**config.mk**
```make
export PLATFORM = ihp-sg13g2
export DESIGN_NAME = json_stream_arbiter
export DESIGN_NICKNAME = d
export VERILOG_FILES = /design/src/rtl/json_stream_arbiter.sv
export SDC_FILE = /design/constraint.sdc
export NUM_CORES = 1
export LEC_CHECK = 0
export BUFFER_PORTS_ARGS = -buffer_cell sg13g2_buf_2
export CORE_MARGIN = 17
export CORE_UTILIZATION = 45
export DETAILED_ROUTE_END_ITERATION = 16
export HOLD_SLACK_MARGIN = 0.08
export PLACE_DENSITY_LB_ADDON = 0.25
export SLEW_MARGIN = 10
export SYNTH_ARGS = -nofsm -noshare
export SYNTH_HDL_FRONTEND = slang
export SYNTH_SLANG_ARGS = --single-unit
```
**constraint.sdc**
```tcl
create_clock -name clk -period 1.8 [get_ports clk]
set_clock_uncertainty 0.05 [all_clocks]
set_input_delay 0.27 -clock clk [delete_from_list [all_inputs] [get_ports clk]]
set_output_delay 0.27 -clock clk [all_outputs]
set_load 0.05 [all_outputs]
```
**src/rtl/json_stream_arbiter.sv**
```systemverilog
// Object-granular round-robin arbiter sharing one JSON character parser between two sources.
// A stalled object owner is timed out and its object is closed by injected characters.
module json_stream_arbiter #(
  parameter logic [7:0] FILL_CHAR = 8'h20,
  parameter int         TIMEOUT   = 16
) (
  input  logic       clk,
  input  logic       reset,
  input  logic       req0_valid,
  input  logic [7:0] req0_char,
  output logic       req0_ready,
  input  logic       req1_valid,
  input  logic [7:0] req1_char,
  output logic       req1_ready,
  output logic       out_valid,
  output logic [7:0] out_char,
  output logic       out_src,
  output logic       busy,
  output logic       abort,
  output logic [7:0] obj_cnt0,
  output logic [7:0] obj_cnt1
);

  localparam int            TW        = $clog2(TIMEOUT);
  localparam logic [TW-1:0] TIMER_MAX = TW'(TIMEOUT - 1);
  localparam logic [7:0]    CH_LBRACE = 8'h7B;
  localparam logic [7:0]    CH_RBRACE = 8'h7D;
  localparam logic [7:0]    CH_QUOTE  = 8'h22;

  typedef enum logic [1:0] {
    ST_OPEN    = 2'd0,
    ST_LOCK    = 2'd1,
    ST_ABORT_Q = 2'd2,
    ST_ABORT_B = 2'd3
  } state_t;

  state_t        state_r, state_s;
  logic          prio_r, prio_s;
  logic          owner_r, owner_s;
  logic          in_str_r, in_str_s;
  logic [TW-1:0] timer_r, timer_s;
  logic [7:0]    cnt0_r, cnt0_s;
  logic [7:0]    cnt1_r, cnt1_s;
  logic          out_valid_r, out_valid_s;
  logic [7:0]    out_char_r, out_char_s;
  logic          out_src_r, out_src_s;
  logic          abort_r, abort_s;
  logic          busy_r;
  logic          ready0_s, ready1_s;
  logic          owner_valid_s;
  logic [7:0]    owner_char_s;
  logic          grant_s;
  logic [7:0]    grant_char_s;

  // Next-state, grant and output-register computation.
  always_comb begin
    state_s       = state_r;
    prio_s        = prio_r;
    owner_s       = owner_r;
    in_str_s      = in_str_r;
    timer_s       = timer_r;
    cnt0_s        = cnt0_r;
    cnt1_s        = cnt1_r;
    out_valid_s   = 1'b0;
    out_char_s    = FILL_CHAR;
    out_src_s     = 1'b0;
    abort_s       = 1'b0;
    ready0_s      = 1'b0;
    ready1_s      = 1'b0;
    grant_s       = 1'b0;
    grant_char_s  = FILL_CHAR;
    owner_valid_s = owner_r ? req1_valid : req0_valid;
    owner_char_s  = owner_r ? req1_char : req0_char;

    case (state_r)
      ST_OPEN: begin
        if (req0_valid && (!req1_valid || !prio_r)) begin
          ready0_s     = 1'b1;
          grant_s      = 1'b0;
          grant_char_s = req0_char;
        end else if (req1_valid) begin
          ready1_s     = 1'b1;
          grant_s      = 1'b1;
          grant_char_s = req1_char;
        end else begin
          grant_s      = 1'b0;
          grant_char_s = FILL_CHAR;
        end
        if (ready0_s || ready1_s) begin
          out_valid_s = 1'b1;
          out_char_s  = grant_char_s;
          out_src_s   = grant_s;
          prio_s      = ~grant_s;
          if (grant_char_s == CH_LBRACE) begin
            state_s  = ST_LOCK;
            owner_s  = grant_s;
            in_str_s = 1'b0;
            timer_s  = {TW{1'b0}};
          end else begin
            state_s = ST_OPEN;
          end
        end else begin
          state_s = ST_OPEN;
        end
      end

      ST_LOCK: begin
        if (owner_valid_s) begin
          ready0_s    = ~owner_r;
          ready1_s    = owner_r;
          out_valid_s = 1'b1;
          out_char_s  = owner_char_s;
          out_src_s   = owner_r;
          timer_s     = {TW{1'b0}};
          if (owner_char_s == CH_QUOTE) begin
            in_str_s = ~in_str_r;
          end else if ((owner_char_s == CH_RBRACE) && !in_str_r) begin
            // Normal close: count the object (saturating) and hand priority away.
            if (owner_r) begin
              cnt1_s = (cnt1_r == 8'hFF) ? cnt1_r : cnt1_r + 8'd1;
            end else begin
              cnt0_s = (cnt0_r == 8'hFF) ? cnt0_r : cnt0_r + 8'd1;
            end
            prio_s  = ~owner_r;
            state_s = ST_OPEN;
          end else begin
            state_s = ST_LOCK;
          end
        end else if (timer_r == TIMER_MAX) begin
          state_s = in_str_r ? ST_ABORT_Q : ST_ABORT_B;
        end else begin
          timer_s = timer_r + TW'(1);
        end
      end

      ST_ABORT_Q: begin
        out_valid_s = 1'b1;
        out_char_s  = CH_QUOTE;
        out_src_s   = owner_r;
        state_s     = ST_ABORT_B;
      end

      ST_ABORT_B: begin
        out_valid_s = 1'b1;
        out_char_s  = CH_RBRACE;
        out_src_s   = owner_r;
        abort_s     = 1'b1;
        prio_s      = ~owner_r;
        state_s     = ST_OPEN;
      end

      default: begin
        state_s = ST_OPEN;
      end
    endcase
  end

  // State and output registers with synchronous reset.
  always_ff @(posedge clk) begin
    if (reset) begin
      state_r     <= ST_OPEN;
      prio_r      <= 1'b0;
      owner_r     <= 1'b0;
      in_str_r    <= 1'b0;
      timer_r     <= {TW{1'b0}};
      cnt0_r      <= 8'd0;
      cnt1_r      <= 8'd0;
      out_valid_r <= 1'b0;
      out_char_r  <= FILL_CHAR;
      out_src_r   <= 1'b0;
      abort_r     <= 1'b0;
      busy_r      <= 1'b0;
    end else begin
      state_r     <= state_s;
      prio_r      <= prio_s;
      owner_r     <= owner_s;
      in_str_r    <= in_str_s;
      timer_r     <= timer_s;
      cnt0_r      <= cnt0_s;
      cnt1_r      <= cnt1_s;
      out_valid_r <= out_valid_s;
      out_char_r  <= out_char_s;
      out_src_r   <= out_src_s;
      abort_r     <= abort_s;
      busy_r      <= (state_s != ST_OPEN);
    end
  end

  assign req0_ready = ready0_s;
  assign req1_ready = ready1_s;
  assign out_valid  = out_valid_r;
  assign out_char   = out_char_r;
  assign out_src    = out_src_r;
  assign abort      = abort_r;
  assign busy       = busy_r;
  assign obj_cnt0   = cnt0_r;
  assign obj_cnt1   = cnt1_r;

endmodule

```
==> flow_summary.ini, run 1 <==
[die]
nWellTaps = 0
die_w_um = 130
dieHeight_um = 130
start_util = 0.480
rows = 24
core_mm2 = 0.00867
pin_count = 50
design.die.area_mm2 = 0.0169

[synth]
yosys.area_share.simple = 0.295
synthMuxAreaShare = 0.0305
syn_area_mm2 = 0.00416
synth_compound_area_frac = 0.140
syn_inst = 277
netlist-cell-type-count = 30
synth-xor-area-share = 0.0419
synthTopCellsByCount = 37 x dfrbpq_1, 30 x nor2_1, 22 x a21oi_1, 18 x and2_1, 16 x nand2_1
synth_area_per_cell_um2 = 15.0
yosysWarnings = 1
synth.area.top_cells = dfrbpq_1 44%, nor2_1 5.2%, a21oi_1 4.8%, and2_1 3.9%, o21ai_1 3.3%
synth_top_cell_by_area = dfrbpq_1
ys_ff_latch = 37
ys_seq_area_frac = 0.436
yosysMostFrequentCell = dfrbpq_1
synth_comb_area_leader = simple AND/OR/NAND/NOR gates
synth_flop_cell = dfrbpq_1
synth_top_area_frac = 0.436

[detailed_routing]
dr_total_vias = 2168
drtIter0Drc = 162
first_pass_iters = 4
ant_nets = 0
routed_via_density = 5.69
wl_per_cell_um = 21.2
routed_wl_um = 8090
remaining_drc_errors = 0

[sta]
finalSetupViolations = 0
post-route-period-util = 0.839
min_period_ns = 1.51
setup_tns_ns = 0
grt_setup_unrepaired = false
holdWs_ns = 0.182
drv_fanout = 0
finalHoldViolCount = 0
fmax_ghz = 0.662
slew_violations = 0
slew_headroom = 0.848
worst_slack_ns = 0.290
worstMarginPinSlew_ns = 0.382

[cts]
root_buffer = buf_4
cts_made_buffers = 9
clock_latency_ns = 0.22
cts_tree = built
cts_sinks = 37
cts-resized-gates = 0
path_clk_slew_ns = 0.04
htreeDepth = 3
clockBufferDepth = 2
postCtsSetupRepairBufs = 0
hold_buffers = 0

[worst_setup_path]
cp.arrival_ns = 1.56
path_max_fanout = 6
crit_required_ns = 1.85
reg2reg_slack_ns = 0.29
worst_setup_path_end_kind = flip-flop
timing.rr.start = owner_r
worstSetupPathType = reg2reg
r2r_cells = 8
timing.rr.end = obj_cnt0[5]
cp-start-kind = flip-flop

[place]
placed_area_mm2 = 0.00488
dp.cells = 369
routabilityCongestion = 0.488
port_buffers = 49
dp_slack_ns = 0.211
place.detailed.hpwl_um = 6480

[pwr]
total_power_mw = 1.65
ir_worst_vdd_uv = 2700
leakagePower_nw = 244
powerDensity_mw_per_mm2 = 328

[flow_run]
max-cap-violations = 0

[global_routing]
grt_max_degree = 9
grt_pass1_wl_um = 13300
grt.overflow.total = 0
grt_pass1_vias = 2176
track_usage = 0.0674
antenna_found_initial = 0

[cells_and_area]
fin_area_mm2 = 0.00502
drive_gt1_frac = 0.160
antenna_cells = 0
fin_cells = 381
syn2layout_area_growth_pct = 20.8
finalNetCount = 400
post-route-util = 0.580

[min_path]
hp-start = reset
hp-class = in2reg
hold_path_depth = 2
holdPathEnd = obj_cnt0[3]

[run_status]
status = finished, final reports clean
[registers in the layout, summed over array words and instances, names as in the netlist, 2 cells and up]
name	flops
state_r	2
obj_cnt0	8
out_char	8
obj_cnt1	8
timer_r	4
[worst max-delay path by stage]
stage,from,end,cells past startpoint
2_1_floorplan,state_r[0],req0_ready,4
5_1_grt,owner_r,obj_cnt1[3],8
3_3_place_gp,req1_valid,obj_cnt1[3],9
4_1_cts,owner_r,obj_cnt1[3],8
3_5_place_dp,req0_valid,busy,8
6_report,owner_r,obj_cnt0[5],8
[critical path: stages, from the launching register on]
cell and delay [ns]:
dfrbpq_1 0.23, buf_1 0.13, buf_1 0.15, nand3b_1 0.15, a221oi_1 0.16, buf_1 0.18
nand4_1 0.16, xor2_1 0.13, nor2_1 0.06
[cell usage in the layout, fill, tap and decap left out, types with 4 or more instances in the layout]
master and n:
buf_2 49, dfrbpq_1 37, tiehi 37, nor2_1 30
buf_1 23, a21oi_1 22, and2_1 18, inv_1 17
nand2_1 16, o21ai_1 15, nand3_1 12, nand2b_1 10
a22oi_1 10, nor4_1 9, xor2_1 9, buf_4 9
nand4_1 8, nor2b_1 8, mux2_1 7, a221oi_1 6
nand3b_1 5, a21o_1 4, nor3_1 4
[logic make-up (layout without fill, tap and decap cells)]
logic type | Yosys count | count (layout)
simple gates | 133 | 133
other cells | 1 | 37
mux | 7 | 7
buf+inv | 30 | 98
xor+xnor | 12 | 12
compound gates | 57 | 57
flops | 37 | 37
[routing by layer]
| layer | global-route usage | wire length [um] | part of all wire | vias up |
|---|---|---|---|---|
| Metal2 | 0.189 | 4570 | 0.56 | 919 |
| Metal3 | 0.0897 | 3090 | 0.38 | 79 |
| Metal5 | 0 | 1 | 0.00012 | - |
| Metal1 | - | - | - | 1168 |
| Metal4 | 0.00441 | 430 | 0.053 | 2 |
[where the power goes]
group,internal (mW),switching [mW]
Clock,0.188,0.179
Sequential,1.13,0.00278
Combinational,0.0528,0.0963
[layout make-up]
type | count | area, um2
Fill cell | 498 | 3640
Clock buffer | 9 | 131
Clock inverter | 3 | 16.3
Multi-Input combinational cell | 209 | 2110
Tie cell | 37 | 269
Timing Repair Buffer | 72 | 611
Inverter | 14 | 76.2
Sequential cell | 37 | 1810
No activity file was read; power rests on OpenSTA's default activity.
==> run 2, diff against run 1 <==
--- a/config.mk
+++ b/config.mk
@@ -5,6 +5,7 @@
 export SDC_FILE = /design/constraint.sdc
 export NUM_CORES = 1
 export LEC_CHECK = 0
+export ABC_AREA = 1
 export BUFFER_PORTS_ARGS = -buffer_cell sg13g2_buf_2
 export CORE_MARGIN = 17
 export CORE_UTILIZATION = 45
==> constraint.sdc (replaced) <==
create_clock -name clk -period 1.2 [get_ports clk]
set_clock_uncertainty 0.05 [all_clocks]
set_input_delay 0.18 -clock clk [delete_from_list [all_inputs] [get_ports clk]]
set_output_delay 0.18 -clock clk [all_outputs]
set_load 0.05 [all_outputs]
==> run 2 against run 1 <==
The flow now finishes with violations (setup timing). Fmax grew 2.9%. Synthesized area is 2.3% higher. Cell area increased by 22%. Clock power increased by 70%. Utilization increased by 9.5 points. First-iteration DRC count increased by 6.2%. Worst hold slack better by 0.044 ns. Critical endpoint is now prio_r. Largest power group unchanged.
==> flow_summary.ini, run 2 <==
[run_status]
status = finished, violations left
violations = setup timing

[synth]
synth_compound_area_frac = 0.103
synth_comb_area_leader = simple AND/OR/NAND/NOR gates
yosysMostFrequentCell = nand2_1
synth_flop_cell = dfrbpq_1
ys_seq_area_frac = 0.426
ys_ff_latch = 37
yosys.area_share.simple = 0.368
synth-xor-area-share = 0.0171
syn_area_mm2 = 0.00425
synth_top_area_frac = 0.426
syn_inst = 335
yosysWarnings = 1
synthTopCellsByCount = 95 x nand2_1, 46 x inv_1, 38 x nor2_1, 37 x dfrbpq_1, 36 x a21oi_1
synth_top_cell_by_area = dfrbpq_1
netlist-cell-type-count = 27
synthMuxAreaShare = 0
synth_area_per_cell_um2 = 12.7
synth.area.top_cells = dfrbpq_1 43%, nand2_1 16%, a21oi_1 7.7%, nor2_1 6.5%, inv_1 5.9%

[sta]
finalHoldViolCount = 0
worst_slack_ns = -0.268
worstMarginPinSlew_ns = 0.245
min_period_ns = 1.47
finalSetupViolations = 25
post-route-period-util = 1.22
grt_setup_unrepaired = true
slew_violations = 0
holdWs_ns = 0.226
drv_fanout = 0
fmax_ghz = 0.681
slew_headroom = 0.902

[worst_setup_path]
crit_required_ns = 1.26
timing.rr.end = prio_r
worst_setup_path_end_kind = flip-flop
r2r_cells = 14
cp-start-kind = flip-flop
reg2reg_slack_ns = -0.27
cp.arrival_ns = 1.53
worstSetupPathType = reg2reg
path_max_fanout = 7
crit_start = owner_r
timing.rr.start = owner_r

[die]
pin_count = 50
die_w_um = 131
rows = 25
dieHeight_um = 131
core_mm2 = 0.00912
nWellTaps = 0
start_util = 0.467
design.die.area_mm2 = 0.0172

[cells_and_area]
layout_commonest_cell = buf_1
seq_area_mm2 = 0.00182
finalNetCount = 535
syn2layout_area_growth_pct = 44.6
antenna_cells = 0
layout_common_cells = 76 x buf_1, 63 x nand2_1, 57 x buf_2
multi_input_area_mm2 = 0.00233
drive_gt1_frac = 0.322
fill_cells = 508

[min_path]
hp-start = req0_char[4]
holdPathEnd = out_char[4]
hold_path_depth = 5
hp-class = in2reg

[detailed_routing]
wl_per_cell_um = 18.8
routed_wl_um = 9770
first_pass_iters = 4
remaining_drc_errors = 0
routed_via_density = 5.02
ant_nets = 0
drtIter0Drc = 172
dr_total_vias = 2607

[pwr]
switching_power_mw = 0.518
ir_worst_vdd_uv = 4470
powerDensity_mw_per_mm2 = 431
p_clk_frac = 0.236
seqPwrFrac = 0.640
combPwrFrac = 0.124
p_sw_frac = 0.195
leakagePower_nw = 214
internal-power_mw = 2.13

[cts]
root_buffer = buf_4
htreeDepth = 3
clock_latency_ns = 0.23
path_clk_slew_ns = 0.05
cts_tree = built
cts_sinks = 37
clockBufferDepth = 2
cts_made_buffers = 9

[global_routing]
track_usage = 0.0776
use_metal2 = 0.211
grt_pass1_wl_um = 15200
grt_pass1_vias = 2538
grt.overflow.total = 0
grt_max_degree = 9
metal4_usage = 0
antenna_found_initial = 0
grtUsagemetal3 = 0.112
top_usage_layer = Metal2

[flow_run]
max-cap-violations = 0

[place]
place.detailed.hpwl_um = 7180
dp_slack_ns = -0.209
routabilityCongestion = 0.502
port_buffers = 49
[run 2: cell families after synthesis]
kind of cell | count (synthesis)
AND/OR/NAND/NOR | 192
buffers and inverters | 53
XOR/XNOR | 5
other | 1
AO/OA/AOI/OAI | 47
flip-flops | 37
[run 2: metrics by stage]
stage / util / total power [mW] / cell area [um2] / cells / TNS [ns]
after CTS: 0.656 / 2.64 / 5980 / 513 / -3.93
after global placement: 0.602 / 1.98 / 5490 / 488 / -3.79
after global routing: 0.675 / 2.75 / 6150 / 519 / -7.16
final: 0.675 / 2.65 / 6150 / 519 / -4.37
after detailed placement: 0.602 / 1.99 / 5490 / 488 / -4.77
after floorplan: - / 1.87 / 4540 / 371 / -0.0377
[run 2: how the worst max path moves through the flow]
stage	to	slack [ns]	cells past startpoint
floorplan	obj_cnt1[2]	-0.03	9
global placement	obj_cnt1[2]	-0.18	9
detailed placement	busy	-0.21	10
CTS	obj_cnt1[2]	-0.23	11
global route	prio_r	-0.39	12
finish	prio_r	-0.27	14
[run 2: layout make-up]
cell class / count / share of cell area
sequential: 37 / 0.296
tie: 37 / 0.0436
clock buffer: 12 / 0.0248
inverter: 46 / 0.0439
clock inverter: 3 / 0.00265
multi-input combinational: 244 / 0.378
timing repair buffer: 140 / 0.211
[run 2: power by group through the flow]
stage | Clock, mW | Sequential (mW) | Combinational (mW)
detailed placement | 0 | 1.72 | 0.268
CTS | 0.642 | 1.70 | 0.299
floorplan | 0 | 1.76 | 0.112
finish | 0.625 | 1.70 | 0.329
global route | 0.689 | 1.70 | 0.360
global placement | 0 | 1.72 | 0.265
[run 2: repair_timing]
action | CTS | global route
pin swaps | 11 | 18
setup endpoints to repair | 35 | 36
gates resized for setup | 50 | 38
hold buffers | 1 | 0
endpoints found under the hold margin | 2 | 0
setup buffers | 10 | 10
[run 2: routing by layer]
| layer | routed length (um) | vias up | part of all wire |
|---|---|---|---|
| Metal5 | 0 | - | 0 |
| Metal3 | 3880 | 50 | 0.40 |
| Metal2 | 5690 | 1151 | 0.58 |
| Metal4 | 199 | 0 | 0.020 |
| Metal1 | - | 1406 | - |
[run 2: worst max-delay path, cell delays in order (launching register included)]
cell      delay (ns)
dfrbpq_2        0.21
buf_8           0.08
buf_2           0.08
nand2_1         0.05
o21ai_1         0.06
buf_2           0.12
nand2_2         0.05
nor3_2          0.10
nand2_2         0.11
buf_2           0.11
nand2_2         0.03
nand3_1         0.12
nand2_1         0.06
nand2_1         0.05
nor2_1          0.05
==> run 3, diff against run 2 <==
--- a/config.mk
+++ b/config.mk
@@ -6,7 +6,8 @@
 export NUM_CORES = 1
 export LEC_CHECK = 0
 export ABC_AREA = 1
-export BUFFER_PORTS_ARGS = -buffer_cell sg13g2_buf_2
+export BUFFER_PORTS_ARGS = -buffer_cell sg13g2_buf_4
+export CAP_MARGIN = 5
 export CORE_MARGIN = 17
 export CORE_UTILIZATION = 45
 export DETAILED_ROUTE_END_ITERATION = 16
==> run 3 against run 2 <==
Total power grew 2.4%. Largest power group unchanged. Non-clock buffer count up 17. Utilization increased by 4.5 points. Final cell count up 3.5%. Critical endpoint unchanged. Fmax is 3.8% lower. Cell area increased by 6.7%. The flow still finishes with violations (setup timing). Sequential share of layout area fell by 1.8 points. Register-to-register slack got worse by 0.06 ns.
==> flow_summary.ini, run 3 (synthesis results as in run 2) <==
[run_status]
status = finished, violations left
violations = setup timing

[detailed_routing]
highest_layer = Metal4
dr_wl_metal4_um = 422
routed_via_density = 4.98
drtIter0Drc = 195
routed_wl_um = 10300
wl_metal2_um = 6010
dr_total_vias = 2673
first_pass_iters = 4
wl_per_cell_um = 19.2
ant_nets = 0
remaining_drc_errors = 0
wl_metal3_um = 3900

[sta]
slew_headroom = 0.913
drv_fanout = 0
slew_violations = 0
finalHoldViolCount = 0
min_period_ns = 1.53
fmax_ghz = 0.656
worst_slack_ns = -0.325
post-route-period-util = 1.27
finalSetupViolations = 28
worstMarginPinSlew_ns = 0.219
grt_setup_unrepaired = true

[cells_and_area]
multi_input_area_mm2 = 0.00234
layout_commonest_cell = buf_1
antenna_cells = 0
layout_common_cells = 92 x buf_1, 60 x nand2_1, 57 x buf_4
syn2layout_area_growth_pct = 54.3
finalNetCount = 552
drive_gt1_frac = 0.326
seq_area_mm2 = 0.00183
fill_cells = 461
fin_cells = 537

[cts]
cts_made_buffers = 9
cts_sinks = 37
clock_latency_ns = 0.23
path_clk_slew_ns = 0.05
htreeDepth = 3
cts_tree = built
clockBufferDepth = 2
root_buffer = buf_4

[die]
dieHeight_um = 131
design.die.area_mm2 = 0.0172
core_mm2 = 0.00912
rows = 25
die_w_um = 131
start_util = 0.467
pin_count = 50
nWellTaps = 0

[place]
dp_slack_ns = -0.243
port_buffers = 49
place.detailed.hpwl_um = 7260
routabilityCongestion = 0.496
dp.cells = 486

[pwr]
leakagePower_nw = 202
powerDensity_mw_per_mm2 = 413
seqPwrFrac = 0.626
p_clk_frac = 0.235
switching_power_mw = 0.534
p_sw_frac = 0.197
ir_worst_vdd_uv = 8430
combPwrFrac = 0.139
internal-power_mw = 2.18

[worst_setup_path]
worst_setup_path_end_kind = flip-flop
worstSetupPathType = reg2reg
crit_path_max_incr_delay_ns = 0.24
crit_required_ns = 1.26
critPathSlowestCell = dfrbpq_2
path_common_cell = nand2_1
path_max_fanout = 8
cp-start-kind = flip-flop
cp.arrival_ns = 1.59
crit_chain = buf_8, inv_1, a21oi_2, inv_2, buf_1, nor3_2, nand2_2, buf_4, buf_1, nand2_1, nand3_1, nand2_1, nand2_1, nor2_2

[global_routing]
grt_pass1_wl_um = 15600
grt.overflow.total = 0
grt_pass1_vias = 2620
track_usage = 0.0796
antenna_found_initial = 0
grt_max_degree = 9

[flow_run]
max-cap-violations = 0

[min_path]
hp-class = in2reg
-- run 3: power by group through the flow --
stage	sequential (mW)	combinational, mW	clock (mW)
floorplan	1.76	0.112	0
global placement	1.72	0.291	0
detailed placement	1.72	0.295	0
CTS	1.70	0.352	0.657
global route	1.70	0.408	0.700
finish	1.70	0.377	0.637
-- run 3: worst paths after layout --
| check | startpoint | end | slack [ns] | cells past startpoint |
|---|---|---|---|---|
| setup / recovery | owner_r | prio_r | -0.33 | 14 |
| hold / removal | req0_char[0] | out_char[0] | 0.25 | 6 |
| setup reg to reg | owner_r | prio_r | -0.33 | 14 |
| hold reg to reg | obj_cnt1[1] | obj_cnt1[1] | 0.26 | 2 |
-- run 3: routing by layer --
layer | vias to the layer above | GRT usage
Metal4 | 0 | 0
Metal3 | 72 | 0.112
Metal1 | 1442 | -
Metal2 | 1159 | 0.221
Metal5 | - | 0
-- run 3: area by class of cell --
type | count | area share
clock buffer | 13 | 0.0243
clock inverter | 3 | 0.00249
inverter | 46 | 0.0412
multi-input combinational | 244 | 0.356
sequential | 37 | 0.278
tie | 37 | 0.0409
timing repair buffer | 157 | 0.257
-- run 3: stage by stage --
| step | TNS [ns] | area, um2 | hold slack, ns | utilization | total power, mW |
|---|---|---|---|---|---|
| finish | -5.26 | 6570 | 0.246 | 0.720 | 2.71 |
| global route | -7.86 | 6570 | 0.242 | 0.720 | 2.81 |
| CTS | -3.22 | 6390 | 0.218 | 0.701 | 2.71 |
| detailed placement | -3.90 | 5760 | 0.239 | 0.632 | 2.02 |
| global placement | -3.23 | 5760 | 0.240 | 0.632 | 2.01 |
| floorplan | -0.0377 | 4540 | 0.226 | - | 1.87 |
-- run 3: critical path: cells and delay by family, from the launching register on --
| kind | cells | cell delay [ns] |
|---|---|---|
| and+or+nand+nor | 7 | 0.54 |
| DFF | 1 | 0.24 |
| AOI/OAI and AO/OA | 1 | 0.09 |
| buffers and inverters | 6 | 0.48 |
-- run 3: repair_timing --
action,CTS,global route
gates resized for setup,59,32
pin swaps,31,36
endpoints found under the setup margin,30,36
hold buffers,1,0
hold endpoints to repair,5,0
setup buffers,31,13
